## src/rtl/lsu_pkg.sv

```systemverilog
// Shared types and helpers for the load/store unit: FSM states, RV32I funct3 codes,
// byte-lane masks and load extension.
package lsu_pkg;

    typedef enum logic [2:0] {
        ST_IDLE = 3'd0,
        ST_RD0  = 3'd1,
        ST_RD1  = 3'd2,
        ST_WR0  = 3'd3,
        ST_WR1  = 3'd4,
        ST_RESP = 3'd5
    } lsu_state_e;

    localparam logic [2:0] F3_B  = 3'b000;
    localparam logic [2:0] F3_H  = 3'b001;
    localparam logic [2:0] F3_W  = 3'b010;
    localparam logic [2:0] F3_BU = 3'b100;
    localparam logic [2:0] F3_HU = 3'b101;

    function automatic logic [3:0] lane_mask(input logic [2:0] funct3);
        logic [3:0] m;
        case (funct3[1:0])
            2'b00:   m = 4'b0001;
            2'b01:   m = 4'b0011;
            2'b10:   m = 4'b1111;
            default: m = 4'b0000;
        endcase
        return m;
    endfunction

    function automatic logic [2:0] access_size(input logic [2:0] funct3);
        logic [2:0] s;
        case (funct3[1:0])
            2'b00:   s = 3'd1;
            2'b01:   s = 3'd2;
            default: s = 3'd4;
        endcase
        return s;
    endfunction

    function automatic logic [31:0] extend_load(input logic [31:0] raw, input logic [2:0] funct3);
        logic [31:0] r;
        case (funct3)
            F3_B:    r = {{24{raw[7]}}, raw[7:0]};
            F3_H:    r = {{16{raw[15]}}, raw[15:0]};
            F3_W:    r = raw;
            F3_BU:   r = {24'h000000, raw[7:0]};
            F3_HU:   r = {16'h0000, raw[15:0]};
            default: r = 32'h00000000;
        endcase
        return r;
    endfunction

endpackage

```

## src/rtl/lsu_align.sv

```systemverilog
// Combinational byte steering: merges store bytes into captured memory words and extracts
// and extends load data. Second-word paths exist only when LSU_MISALIGNED_EN is defined.
module lsu_align
    import lsu_pkg::*;
(
    input  logic [2:0]  funct3,
    input  logic [1:0]  offset,
    input  logic [31:0] wdata,
    input  logic [31:0] buf0,
`ifdef LSU_MISALIGNED_EN
    input  logic [31:0] buf1,
    output logic [31:0] merge1,
`endif
    output logic [31:0] merge0,
    output logic [31:0] load_data
);

`ifdef LSU_MISALIGNED_EN
    localparam int LANES = 8;
`else
    localparam int LANES = 4;
`endif
    localparam int DW = 8 * LANES;

    logic [DW-1:0]    data_s;
    logic [LANES-1:0] mask_s;

    // Position store bytes and their lane mask at the byte offset, then merge over old data
    always_comb begin
        data_s = DW'(wdata) << {offset, 3'b000};
        mask_s = LANES'(lane_mask(funct3)) << offset;
        merge0 = buf0;
        for (int i = 0; i < 4; i++) begin
            merge0[8*i +: 8] = mask_s[i] ? data_s[8*i +: 8] : buf0[8*i +: 8];
        end
`ifdef LSU_MISALIGNED_EN
        merge1 = buf1;
        for (int i = 0; i < 4; i++) begin
            merge1[8*i +: 8] = mask_s[i+4] ? data_s[8*(i+4) +: 8] : buf1[8*i +: 8];
        end
        load_data = extend_load(32'({buf1, buf0} >> {offset, 3'b000}), funct3);
`else
        load_data = extend_load(buf0 >> {offset, 3'b000}, funct3);
`endif
    end

endmodule

```

## src/rtl/load_store_unit.sv

```systemverilog
// RV32I load/store unit over a word-granular memory; sub-word stores use read-modify-write.
// Define LSU_MISALIGNED_EN to split word-crossing H/W accesses instead of faulting them.
module load_store_unit
    import lsu_pkg::*;
#(
    parameter int unsigned MEM_BYTES = 65536
) (
    input  logic        clk,
    input  logic        rst_n,
    input  logic        req_valid,
    output logic        req_ready,
    input  logic        req_we,
    input  logic [2:0]  req_funct3,
    input  logic [31:0] req_addr,
    input  logic [31:0] req_wdata,
    output logic        resp_valid,
    output logic [31:0] resp_rdata,
    output logic        resp_fault,
    output logic        mem_we,
    output logic [31:0] mem_addr,
    output logic [31:0] mem_wd,
    input  logic [31:0] mem_rd
);

    lsu_state_e  state_r;
    logic        we_r;
    logic [2:0]  funct3_r;
    logic [1:0]  offset_r;
    logic [31:0] wdata_r;
    logic [31:0] buf0_r;
`ifdef LSU_MISALIGNED_EN
    logic        cross_r;
    logic [31:0] w1_r;
    logic [31:0] merge1_s;
`endif

    logic [2:0]  size_s;
    logic [32:0] last_byte_s;
    logic        illegal_s;
    logic        range_fault_s;
    logic        misaligned_s;
    logic        crossing_s;
    logic        fault_s;
    logic [31:0] align_buf0_s;
    logic [31:0] merge0_s;
    logic [31:0] load_data_s;

    // Request classification, evaluated on the incoming request at accept time
    always_comb begin
        size_s        = access_size(req_funct3);
        last_byte_s   = {1'b0, req_addr} + {30'h00000000, size_s - 3'd1};
        range_fault_s = (last_byte_s >= 33'(MEM_BYTES));
        case (req_funct3)
            F3_B, F3_H, F3_W: illegal_s = 1'b0;
            F3_BU, F3_HU:     illegal_s = req_we;
            default:          illegal_s = 1'b1;
        endcase
        misaligned_s = ((req_funct3[1:0] == 2'b01) && req_addr[0]) ||
                       ((req_funct3[1:0] == 2'b10) && (req_addr[1:0] != 2'b00));
        crossing_s   = (({1'b0, req_addr[1:0]} + size_s) > 3'd4);
`ifdef LSU_MISALIGNED_EN
        fault_s = illegal_s || range_fault_s;
`else
        fault_s = illegal_s || range_fault_s || misaligned_s;
`endif
    end

    // In RD0 the first word is still on mem_rd; later states use the captured copy
    always_comb begin
        if (state_r == ST_RD0) begin
            align_buf0_s = mem_rd;
        end else begin
            align_buf0_s = buf0_r;
        end
    end

    lsu_align u_align (
        .funct3    (funct3_r),
        .offset    (offset_r),
        .wdata     (wdata_r),
        .buf0      (align_buf0_s),
`ifdef LSU_MISALIGNED_EN
        .buf1      (mem_rd),
        .merge1    (merge1_s),
`endif
        .merge0    (merge0_s),
        .load_data (load_data_s)
    );

    // Access sequencer; every output is registered and held for the whole state
    always_ff @(posedge clk) begin
        if (!rst_n) begin
            state_r    <= ST_IDLE;
            we_r       <= 1'b0;
            funct3_r   <= 3'b000;
            offset_r   <= 2'b00;
            wdata_r    <= 32'h00000000;
            buf0_r     <= 32'h00000000;
`ifdef LSU_MISALIGNED_EN
            cross_r    <= 1'b0;
            w1_r       <= 32'h00000000;
`endif
            req_ready  <= 1'b1;
            resp_valid <= 1'b0;
            resp_rdata <= 32'h00000000;
            resp_fault <= 1'b0;
            mem_we     <= 1'b0;
            mem_addr   <= 32'h00000000;
            mem_wd     <= 32'h00000000;
        end else begin
            case (state_r)
                ST_IDLE: begin
                    if (req_valid) begin
                        we_r      <= req_we;
                        funct3_r  <= req_funct3;
                        offset_r  <= req_addr[1:0];
                        wdata_r   <= req_wdata;
                        req_ready <= 1'b0;
`ifdef LSU_MISALIGNED_EN
                        cross_r   <= crossing_s;
                        w1_r      <= {req_addr[31:2], 2'b00} + 32'd4;
`endif
                        if (fault_s) begin
                            state_r    <= ST_RESP;
                            resp_valid <= 1'b1;
                            resp_fault <= 1'b1;
                            resp_rdata <= 32'h00000000;
                        end else if (req_we && (req_funct3 == F3_W) && (req_addr[1:0] == 2'b00)) begin
                            state_r  <= ST_WR0;
                            mem_we   <= 1'b1;
                            mem_addr <= {req_addr[31:2], 2'b00};
                            mem_wd   <= req_wdata;
                        end else begin
                            state_r  <= ST_RD0;
                            mem_we   <= 1'b0;
                            mem_addr <= {req_addr[31:2], 2'b00};
                        end
                    end else begin
                        req_ready <= 1'b1;
                    end
                end
                ST_RD0: begin
                    buf0_r <= mem_rd;
                    if (we_r) begin
                        state_r <= ST_WR0;
                        mem_we  <= 1'b1;
                        mem_wd  <= merge0_s;
                    end else begin
`ifdef LSU_MISALIGNED_EN
                        if (cross_r) begin
                            state_r  <= ST_RD1;
                            mem_addr <= w1_r;
                        end else begin
                            state_r    <= ST_RESP;
                            resp_valid <= 1'b1;
                            resp_rdata <= load_data_s;
                        end
`else
                        state_r    <= ST_RESP;
                        resp_valid <= 1'b1;
                        resp_rdata <= load_data_s;
`endif
                    end
                end
                ST_WR0: begin
                    mem_we <= 1'b0;
`ifdef LSU_MISALIGNED_EN
                    if (cross_r) begin
                        state_r  <= ST_RD1;
                        mem_addr <= w1_r;
                    end else begin
                        state_r    <= ST_RESP;
                        resp_valid <= 1'b1;
                        resp_rdata <= 32'h00000000;
                    end
`else
                    state_r    <= ST_RESP;
                    resp_valid <= 1'b1;
                    resp_rdata <= 32'h00000000;
`endif
                end
`ifdef LSU_MISALIGNED_EN
                ST_RD1: begin
                    if (we_r) begin
                        state_r <= ST_WR1;
                        mem_we  <= 1'b1;
                        mem_wd  <= merge1_s;
                    end else begin
                        state_r    <= ST_RESP;
                        resp_valid <= 1'b1;
                        resp_rdata <= load_data_s;
                    end
                end
                ST_WR1: begin
                    mem_we     <= 1'b0;
                    state_r    <= ST_RESP;
                    resp_valid <= 1'b1;
                    resp_rdata <= 32'h00000000;
                end
`endif
                ST_RESP: begin
                    state_r    <= ST_IDLE;
                    resp_valid <= 1'b0;
                    resp_rdata <= 32'h00000000;
                    resp_fault <= 1'b0;
                    req_ready  <= 1'b1;
                end
                default: begin
                    state_r    <= ST_IDLE;
                    resp_valid <= 1'b0;
                    resp_fault <= 1'b0;
                    mem_we     <= 1'b0;
                    req_ready  <= 1'b1;
                end
            endcase
        end
    end

endmodule

```

## config.mk

```make
export PLATFORM = asap7
export DESIGN_NAME = load_store_unit
export DESIGN_NICKNAME = d
export VERILOG_FILES = /design/src/rtl/lsu_pkg.sv /design/src/rtl/lsu_align.sv /design/src/rtl/load_store_unit.sv
export SDC_FILE = /design/constraint.sdc
export NUM_CORES = 1
export LEC_CHECK = 0
export BUFFER_PORTS_ARGS = -buffer_cell BUFx3_ASAP7_75t_R
export CAP_MARGIN = 20
export CORE_MARGIN = 1
export CORE_UTILIZATION = 50
export CORNER = BC
export DETAILED_ROUTE_END_ITERATION = 8
export PLACE_DENSITY_LB_ADDON = 0.2
export SLEW_MARGIN = 20
export SYNTH_ARGS = -nofsm -noshare
export SYNTH_HDL_FRONTEND = slang
export SYNTH_HIERARCHICAL = 1
export SYNTH_MINIMUM_KEEP_SIZE = 0
export SYNTH_SLANG_ARGS = --single-unit
```

## constraint.sdc

```tcl
# times in ps, capacitances in fF
create_clock -name clk -period 440 [get_ports clk]
set_clock_uncertainty 10 [all_clocks]
set_input_delay 44 -clock clk [delete_from_list [all_inputs] [get_ports clk]]
set_output_delay 44 -clock clk [all_outputs]
set_load 5 [all_outputs]
```

==> qor.csv, run 1 <==
stage,metric,value,unit
run_status,status,completed,
final_layout,mostFrequentLayoutCell,AO21x1,
timing,report.final.slew_viol_count,0,
cts,cts-root-buf,BUFx4,
timing,period_minus_slack,347,ps
critical_path,critPathCaptureType,flop,
critical_path,crit_path_frequent_cell,AO21x1,
drt,vias,12400,
power,vdd_drop_max,4640,uV
placement,place_area,161,um^2
timing,tns,0,ps
critical_path,reg2reg_depth,11,
power,p_comb_share,35.4,%
drt,drt_wl_total,3.78,mm
grt,grt_pass1_vias,10900,
power,seqPwrFrac,35.6,%
critical_path,start_kind,flop,
drt,wl_m4,442,um
final_layout,final_cell_mix,"AO21x1 (224), BUFx3 (212), DFFHQNx1 (171), INVx1 (158), AND2x2 (146)",
cts,cts_buffer_depth,2,
min_path,worstHoldEndpoint,wdata_r[14]$_SDFFE_PN0P_,
grt,m2_usage,28.7,%
critical_path,crit_type,reg2reg,
timing,hold_viol_final,0,
critical_path,regToRegStartpoint,state_r[0]$_SDFFE_PN0P_,
final_layout,fill_cells,1583,
critical_path,cp.required,490,ps
synthesis,ys_ff_latch,171,
synthesis,synth_cell_type_count,38,
cts,cts_buffers,17,
floorplanning,die-width,19.1,um
timing,setup_viol,0,
timing,period_share,79.0,%
power,leakagePower,120,nW
grt,grt_max_degree,83,
drt,drt_pass1_iterations,4,
drt,wire_per_inst,2.36,um
floorplanning,initial_core_util,50.6,%
drt,via_per_inst,7.77,
cts,worstSkewPairLatency,64,ps
timing,max_slew_margin,37.0,%
cts,postCtsSetupRepairBufs,0,
critical_path,cp_top_family,compound AO/OA/AOI/OAI gates,
critical_path,max_stage_delay,50,ps
final_layout,final_area,174,um^2
grt,gr-total-overflow,0,
job,max_cap_violations,0,
placement,dp_hpwl,2.66,mm
synthesis,postSynthAreaPerCell,0.118,um^2
synthesis,yosysWarningCount,33,
min_path,hold_path_startpoint,req_wdata[14],
synthesis,synth-seq-area-share,34.0,%
power,switching_share,33.1,%
power,p_int,1.27,mW
power,power.switching,0.630,mW
floorplanning,die_h,19.1,um
timing,rsz0062_at_grt,false,
final_layout,drive_above_1_share,47.1,%
floorplanning,ios,203,
final_layout,fin_util,59.8,%
grt,busiest_layer,M2,
cts,cts.sinks,171,
grt,grt_usage,12.2,%
synthesis,netlist_area,147,um^2
drt,route.detailed.drc,0,
critical_path,ff2ff_setup_slack,93,ps
power,pwr-share-clk,28.9,%
critical_path,arrival,397,ps
grt,use_m4,4.00,%
placement,port_buffers,200,
timing,worst_pin_slew,202,ps
drt,m2Wirelength,1.43,mm
floorplanning,die_area,366,um^2
min_path,hold_depth,3,
final_layout,diodes,0,
placement,gp_congestion,0.613,
cts,htreeDepth,4,
cts,ctsResizeCount,0,
power,powerDensity,11000,nW/um^2
grt,use_m3,23.6,%
timing,fmax,2.88,GHz
drt,m3_length,1.78,mm
critical_path,worst-path-buf-inv,1,
critical_path,crit_fanout,34,
min_path,hp-class,in2reg,
drt,postRouteAntennaNets,0,
final_layout,syn2layout_area_growth,18.2,%
critical_path,crit_slowest_cell,DFFHQNx1,
synthesis,netlist_instances,1248,
grt,grt_pass1_wl,5.70,mm
cts,cts_tree,done,
critical_path,worstPathCellList,INVx1 > AND3x4 > NOR2x1 > AO21x1 > AND2x2 > AO21x1 > AO22x1 > AO32x1 > AO21x2 > AND3x1 > AO21x1,
floorplanning,rows,63,
cts,cts_hold_buf,72,
floorplanning,core,290,um^2
cts,cts.clk_slew.worst_paths,15,ps
critical_path,reg2reg_to,resp_rdata[19]$_SDFFE_PN0P_,
final_layout,fin_nets,1561,
drt,drtIter0Drc,422,
-- layout make-up --
class	instances	area, um^2	area share [%]
flip-flops and latches	171	49.9	28.7
inverters	159	6.97	4.02
clock inverters	10	2.00	1.15
repair buffers	299	25.2	14.5
clock buffers	22	4.30	2.48
well taps	126	3.67	2.12
multi-input cells	808	81.5	46.9
tie cells	2	0.0875	0.0504
-- tightest hold or removal path, cell delays in order --
cell and delay [ps]:
BUFx2 11, BUFx3 12, OA211x2 21
-- Yosys cell counts --
cell      count  area [um^2]
OR4x1         3        0.306
AO31x2        3        0.700
OA211x2     136         15.9
NOR2x2        1        0.146
OAI21x1       5        0.583
OR2x2        22         1.92
AND5x1        5        0.583
TIELOx1       1       0.0437
OR3x1         7        0.612
AO21x1      224         19.6
OA21x2       30         3.06
INVx1       158         6.91
NOR2x1       39         3.41
XOR2x2        2        0.321
AO21x2       10         1.02
BUFx6f        7         1.02
BUFx2        89         6.49
OR5x1         6        0.700
AND3x4        2        0.408
AND4x2        4        0.467
AND4x1        6        0.612
NOR3x1        1        0.160
BUFx3        13         1.14
AND3x1       60         5.25
DFFHQNx1    171         49.9
XNOR2x1       1        0.175
AO221x1      44         6.42
AO22x1       10         1.31
AOI221x1      1        0.204
AND5x2        3        0.875
AND2x2      146         12.8
AOI21x1       8        0.933
AOI211x1      2        0.350
AO32x1        1        0.117
NAND2x1      23         2.01
MAJx2         1        0.131
INVx2         1       0.0583
NAND3x1       2        0.321
-- sequential cells by signal, summed over array words and instances, names as in the netlist --
signal	flops
offset_r	2
resp_rdata	32
mem_addr	30
mem_wd	32
buf0_r	32
wdata_r	32
req_ready	1
resp_valid	1
mem_we	1
we_r	1
resp_fault	1
funct3_r	3
state_r	3
-- routing by layer --
metal  vias up  part of all wire (%)
M2        6588                    38
M4         134                    12
M3         924                    47
M1        4760                     -
M6           0                     0
M5           0                   3.2
M7           -                     0
-- power by group through the flow --
stage	logic (mW)	registers [mW]	clock network (mW)
2_1_floorplan	0.553	0.696	0
3_3_place_gp	0.646	0.697	0
3_5_place_dp	0.649	0.697	0
4_1_cts	0.665	0.678	0.555
5_1_grt	0.696	0.679	0.572
6_report	0.674	0.677	0.551
-- metrics by stage --
step           std cells  hold WS (ps)  power [mW]  worst slack, ps
6_report            1597          3.10        1.90             92.6
3_3_place_gp        1480          27.0        1.34             97.1
2_1_floorplan       1249          25.3        1.25             87.2
4_1_cts             1585        0.0402        1.90              100
5_1_grt             1597       0.00752        1.95             83.1
3_5_place_dp        1481          26.8        1.35             98.5
-- worst max-delay path by stage --
stage	start	to	slack [ps]	cells after the start
final	state_r[0]$_SDFFE_PN0P_	resp_rdata[19]$_SDFFE_PN0P_	93	11
after global routing	state_r[0]$_SDFFE_PN0P_	resp_rdata[19]$_SDFFE_PN0P_	83	11
after CTS	state_r[0]$_SDFFE_PN0P_	resp_rdata[27]$_SDFFE_PN0P_	100	11
after detailed placement	state_r[0]$_SDFFE_PN0P_	resp_rdata[27]$_SDFFE_PN0P_	98	11
after global placement	req_addr[16]	mem_wd[1]$_SDFFE_PN0P_	97	9
after floorplan	state_r[0]$_SDFFE_PN0P_	resp_rdata[16]$_SDFFE_PN0P_	87	16
-- cell families (layout without fill, tap and decap cells) --
group / count (synthesis) / after routing / synth area share [%]
AO/OA/AOI/OAI: 474 / 474 / 34.2
AND/OR/NAND/NOR: 330 / 330 / 20.8
buffers and inverters: 268 / 490 / 10.6
flip-flops: 171 / 171 / 34.0
XOR/XNOR: 3 / 3 / 0.338
adder cells (fa/ha/maj): 1 / 1 / 0.0893
other: 1 / 2 / 0.0298
(Power assumes the default switching activity.)
==> run 2: changes to the inputs <==
==> constraint.sdc (replaced) <==
# times in ps, capacitances in fF
create_clock -name clk -period 330 [get_ports clk]
set_clock_uncertainty 10 [all_clocks]
set_input_delay 33 -clock clk [delete_from_list [all_inputs] [get_ports clk]]
set_output_delay 33 -clock clk [all_outputs]
set_load 5 [all_outputs]
==> qor.csv, run 2 (synthesis results as in run 1) <==
stage,metric,value,unit,change
cts,worstSkewPairLatency,64,ps,about the same
job,max_cap_violations,0,,unchanged
final_layout,fin_cells,1673,,+4.8%
critical_path,critPathCaptureType,flop,,
timing,tns,0,ps,unchanged
drt,via_per_inst,7.60,,-2.2%
final_layout,diodes,0,,unchanged
power,pwr-share-clk,29.4,%,+0.5 points
critical_path,crit_fanout,19,,-44%
drt,route.detailed.drc,0,,unchanged
critical_path,arrival,359,ps,-38 ps
critical_path,start_kind,flop,,
critical_path,regToRegStartpoint,state_r[0]$_SDFFE_PN0P_,,
timing,period_minus_slack,310,ps,-37.7 ps
power,power.switching,0.846,mW,+34%
floorplanning,core,290,um^2,unchanged
cts,cts_buffers,17,,unchanged
timing,setup_viol,0,,unchanged
grt,gr-total-overflow,0,,unchanged
floorplanning,die_h,19.1,um,unchanged
critical_path,crit_type,reg2reg,,
final_layout,register_area,49.9,um^2,about the same
grt,grt_pass1_wl,5.87,mm,+3.0%
drt,postRouteAntennaNets,0,,unchanged
drt,m3_length,1.85,mm,+3.9%
final_layout,drive_above_1_share,49.8,%,+2.7 points
drt,m2Wirelength,1.39,mm,-2.7%
min_path,hold_depth,4,,+1
timing,fmax,3.23,GHz,+12%
cts,ctsResizeCount,0,,unchanged
timing,period_share,93.8,%,+15 points
power,p_comb_share,35.7,%,+0.3 points
critical_path,reg2reg_depth,12,,+1
min_path,hp-class,in2reg,,
run_status,status,completed,,
power,vdd_drop_max,6110,uV,+32%
placement,place_area,162,um^2,+0.80%
final_layout,final_cell_mix,"AO21x1 (224), BUFx3 (214), DFFHQNx1 (170), INVx1 (157), BUFx2 (151)",,
cts,cts.clk_slew.worst_paths,14,ps,about the same
drt,vias,12700,,+2.5%
timing,fin_ws,20.3,ps,-72.3 ps
cts,cts.sinks,171,,unchanged
timing,report.final.slew_viol_count,0,,unchanged
power,finalPower,2.59,mW,+36%
floorplanning,die-width,19.1,um,unchanged
cts,cts-root-buf,BUFx4,,
power,seqPwrFrac,34.9,%,-0.7 points
placement,placed_cells,1491,,+0.68%
placement,port_buffers,200,,unchanged
drt,drt_wl_total,3.85,mm,+2.1%
critical_path,ff2ff_setup_slack,20,ps,-72 ps
cts,cts_hold_buf,135,,+88%
final_layout,fin_nets,1637,,+4.9%
floorplanning,initial_core_util,50.6,%,unchanged
power,powerDensity,14400,nW/um^2,+32%
timing,rsz0062_at_grt,false,,
grt,grt_pass1_vias,11200,,+2.8%
final_layout,fin_util,61.9,%,+2.1 points
min_path,hold_path_startpoint,req_wdata[7],,
final_layout,multi_input_area,81.5,um^2,unchanged
power,p_int,1.74,mW,+37%
drt,drt_pass1_iterations,5,,+1
placement,dp_slack,21.2,ps,-77.3 ps
final_layout,mostFrequentLayoutCell,AO21x1,,
drt,wire_per_inst,2.30,um,-2.5%
placement,gp_congestion,0.613,,about the same
floorplanning,ios,203,,unchanged
cts,postCtsSetupRepairBufs,0,,unchanged
drt,drtIter0Drc,491,,+16%
cts,cts_tree,done,,
timing,hold_viol_final,0,,unchanged
cts,htreeDepth,4,,unchanged
grt,grt_usage,12.5,%,+0.31 points
drt,wl_m4,503,um,+14%
timing,whs,2.73,ps,-0.369 ps
grt,grt_max_degree,75,,-9.6%
critical_path,cp-startpoint,state_r[0]$_SDFFE_PN0P_,,
timing,max_slew_margin,46.1,%,+9.1 points
critical_path,cp.required,380,ps,-110 ps
power,leakagePower,124,nW,+3.9%
power,switching_share,32.7,%,-0.44 points
final_layout,syn2layout_area_growth,22.3,%,
timing,worst_pin_slew,172,ps,-29.1 ps
placement,dp_hpwl,2.67,mm,+0.72%
final_layout,fill_cells,1493,,-5.7%
floorplanning,rows,63,,unchanged
cts,cts_buffer_depth,2,,unchanged
floorplanning,die_area,366,um^2,unchanged
final_layout,final_area,180,um^2,+3.5%
[run 2: cell type report]
type / instances / area share (%)
timing repair buffer: 375 / 17.4
inverter: 159 / 3.89
tap: 126 / 2.05
tie: 2 / 0.0487
clock inverter: 10 / 0.950
clock buffer: 22 / 2.55
sequential: 171 / 27.8
multi-input combinational: 808 / 45.3
[run 2: final timing paths]
kind / to
worst min register to register: resp_fault$_SDFFE_PN0P_
worst min-delay path: wdata_r[7]$_SDFFE_PN0P_
worst max-delay path: resp_rdata[27]$_SDFFE_PN0P_
worst max register to register: resp_rdata[27]$_SDFFE_PN0P_
[run 2: worst max-delay path, stage by stage (launching register included)]
cell	delay [ps]
DFFHQNx2	52
INVx2	14
AND3x4	33
NOR2x1	12
AO21x1	24
AND2x2	19
AO21x1	17
AO22x1	21
AO32x1	23
BUFx3	21
AO21x2	22
AND3x1	11
AO21x1	14
[run 2: layer usage]
metal	vias to the layer above	share of wire, %	GRT usage (%)
M7	-	0	0
M6	0	0	0
M5	0	2.8	2.79
M4	138	13	4.16
M3	1080	48	24.7
M2	6585	36	29.3
M1	4912	-	-
[run 2: power by group through the flow]
| stage | registers (mW) | clock network [mW] | logic, mW |
|---|---|---|---|
| after floorplan | 0.928 | 0 | 0.740 |
| after global placement | 0.930 | 0 | 0.872 |
| after detailed placement | 0.930 | 0 | 0.874 |
| after CTS | 0.904 | 0.765 | 0.912 |
| after global routing | 0.906 | 0.788 | 0.956 |
| final | 0.904 | 0.760 | 0.925 |
==> run 3: changes to the inputs <==
--- a/config.mk
+++ b/config.mk
@@ -7,8 +7,11 @@
 export LEC_CHECK = 0
 export BUFFER_PORTS_ARGS = -buffer_cell BUFx3_ASAP7_75t_R
 export CAP_MARGIN = 20
+export CELL_PAD_IN_SITES_DETAIL_PLACEMENT = 0
+export CELL_PAD_IN_SITES_GLOBAL_PLACEMENT = 1
+export CORE_ASPECT_RATIO = 2
 export CORE_MARGIN = 1
-export CORE_UTILIZATION = 50
+export CORE_UTILIZATION = 44
 export CORNER = BC
 export DETAILED_ROUTE_END_ITERATION = 8
 export PLACE_DENSITY_LB_ADDON = 0.2
==> qor.csv, run 3 (synthesis results as in run 1) <==
stage,metric,value,unit,change
power,leakagePower,128,nW,+2.6%
floorplanning,initial_core_util,44.6,%,-6.0 points
critical_path,crit_path_frequent_cell,BUFx6f,,
drt,postRouteAntennaNets,0,,unchanged
drt,wl_m4,326,um,-35%
power,p_comb_share,34.3,%,-1.4 points
placement,gp_congestion,0.600,,-2.1%
timing,period_share,99.6,%,+5.8 points
cts,cts-root-buf,BUFx8,,
cts,htreeDepth,4,,unchanged
final_layout,multi_input_area,81.8,um^2,+0.39%
drt,m3_length,2.41,mm,+30%
critical_path,cp.required,375,ps,-4 ps
drt,via_per_inst,7.23,,-4.9%
critical_path,reg2reg_depth,8,,-4
critical_path,crit_slowest_cell,DFFHQNx1,,
final_layout,diodes,0,,unchanged
drt,vias,12600,,-0.99%
grt,grt_max_degree,67,,-11%
final_layout,mostFrequentLayoutCell,BUFx3,,
timing,setup_viol,0,,unchanged
critical_path,arrival,374,ps,+15 ps
final_layout,fin_nets,1642,,+0.31%
critical_path,worst-path-buf-inv,3,,+1
cts,cts.clk_slew.worst_paths,12,ps,-2 ps
timing,period_minus_slack,329,ps,+19.0 ps
critical_path,start_kind,flop,,
critical_path,worstPathCellList,AND3x4 > BUFx12f > BUFx6f > AND2x4 > OR3x2 > BUFx6f > OA211x2 > AO21x1,,
critical_path,cp-startpoint,state_r[1]$_SDFFE_PN0P_,,
critical_path,crit_path_end,resp_rdata[24]$_SDFFE_PN0P_,,
cts,cts.sinks,171,,unchanged
power,p_int,1.89,mW,+8.7%
grt,grt_pass1_wl,6.33,mm,+7.8%
drt,wire_per_inst,2.48,um,+7.7%
critical_path,regToRegStartpoint,state_r[1]$_SDFFE_PN0P_,,
floorplanning,rows,95,,+51%
critical_path,reg2reg_to,resp_rdata[24]$_SDFFE_PN0P_,,
critical_path,max_stage_delay,54,ps,+2 ps
power,switching_share,33.1,%,+0.42 points
cts,cts_buffer_depth,2,,unchanged
power,pwr-share-clk,33.7,%,+4.3 points
grt,grt_pass1_vias,11600,,+3.3%
timing,fmax,3.04,GHz,-5.8%
final_layout,fill_cells,1814,,+22%
timing,worst_pin_slew,153,ps,-19.8 ps
critical_path,crit_fanout,56,,+37
final_layout,fin_util,56.1,%,-5.8 points
drt,drtIter0Drc,392,,-20%
critical_path,crit_cells,8,,-4
timing,hold_viol_final,0,,unchanged
cts,cts_tree,done,,
drt,m2Wirelength,1.40,mm,+0.43%
run_status,status,completed,,
job,max_cap_violations,0,,unchanged
critical_path,cp_top_family,simple AND/OR/NAND/NOR gates,,
cts,worstSkewPairLatency,64,ps,about the same
critical_path,crit_type,reg2reg,,
final_layout,final_cell_mix,"BUFx3 (235), AO21x1 (224), DFFHQNx1 (170), INVx1 (157), AND2x2 (145)",,
floorplanning,die-width,14.9,um,-22%
critical_path,critPathCaptureType,flop,,
final_layout,register_area,49.9,um^2,unchanged
critical_path,ff2ff_setup_slack,1,ps,-19 ps
grt,grt_usage,12.2,%,-0.26 points
final_layout,drive_above_1_share,50.1,%,+0.23 points
power,power.switching,0.937,mW,+11%
floorplanning,core,330,um^2,+14%
min_path,hp-class,in2reg,,
floorplanning,die_area,415,um^2,+13%
placement,port_buffers,200,,unchanged
placement,dp_hpwl,3.20,mm,+20%
drt,route.detailed.drc,0,,unchanged
timing,rsz0062_at_grt,false,,
floorplanning,ios,203,,unchanged
timing,max_slew_margin,52.3,%,+6.2 points
power,finalPower,2.83,mW,+9.4%
floorplanning,die_h,27.8,um,+45%
drt,drt_pass1_iterations,4,,-1
grt,gr-total-overflow,0,,unchanged
timing,report.final.slew_viol_count,0,,unchanged
cts,cts_buffers,17,,unchanged
drt,drt_wl_total,4.32,mm,+12%
power,powerDensity,15300,nW/um^2,+6.3%
final_layout,syn2layout_area_growth,25.8,%,
power,seqPwrFrac,31.9,%,-3.0 points
power,vdd_drop_max,5720,uV,-6.3%
run 3: cell count changes in the layout (fill, tap and decap cells not counted), moves of 3 or more:
cell,change
BUFx10,-16
BUFx2,-19
BUFx12,-3
INVx6,-3
BUFx3,+21
INVx8,+3
BUFx16f,+16
run 3: timing repair:
item                                   CTS  global route
gates resized for setup                  1             9
gates cloned                             0             3
endpoints found under the hold margin  110             2
setup endpoints to repair               16            32
setup buffers                            0             8
hold buffers                           130             2
pin swaps                                0             3
run 3: area by class of cell:
class                   count  share of cell area [%]
clock buffers              18                    3.11
clock inverters            14                    1.55
inverters                 159                    3.78
multi-input cells         810                    44.3
flip-flops and latches    171                    27.0
well taps                 190                    3.00
tie cells                   2                  0.0473
repair buffers            378                    17.3
run 3: tightest hold or removal path, stage by stage:
cell and delay, ps:
BUFx3 10, AO21x1 15, BUFx3 15, AND2x2 14
run 3: worst min path at each step:
stage / startpoint / endpoint / slack, ps / depth (start not counted)
after floorplan: resp_fault$_SDFFE_PN0P_ / resp_fault$_SDFFE_PN0P_ / 25 / 1
after detailed placement: resp_fault$_SDFFE_PN0P_ / resp_fault$_SDFFE_PN0P_ / 26 / 1
after global routing: mem_rd[31] / buf0_r[31]$_SDFF_PN0_ / 0.3 / 4
final: mem_rd[31] / buf0_r[31]$_SDFF_PN0_ / 3 / 4
after global placement: resp_fault$_SDFFE_PN0P_ / resp_fault$_SDFFE_PN0P_ / 27 / 1
after CTS: req_addr[6] / mem_addr[6]$_SDFFE_PN0P_ / 0.04 / 4
run 3: metal layers:
layer	vias to the layer above	share of wire [%]	global-route usage (%)
M7	-	0	0
M6	0	0	0
M5	0	4.3	4.37
M4	133	7.5	3.86
M3	742	56	28.7
M2	6788	32	22.0
M1	4926	-	-
run 3: metrics by stage:
stage,cells,setup WS [ps],setup TNS [ps],hold slack (ps),cell area (um^2)
floorplan,1249,0.902,0,25.3,147
global placement,1567,5.38,0,26.7,165
detailed placement,1567,-2.86,-28.0,26.4,165
CTS,1729,2.93,0,0.0413,183
global route,1742,2.76,0,0.253,185
finish,1742,1.30,0,2.76,185
run 3: power groups by stage:
| stage | combinational (mW) | sequential, mW | clock [mW] |
|---|---|---|---|
| 6_report | 0.972 | 0.904 | 0.955 |
| 5_1_grt | 1.00 | 0.906 | 0.984 |
| 4_1_cts | 0.940 | 0.904 | 0.960 |
| 3_5_place_dp | 0.901 | 0.928 | 0 |
| 3_3_place_gp | 0.901 | 0.928 | 0 |
| 2_1_floorplan | 0.740 | 0.928 | 0 |
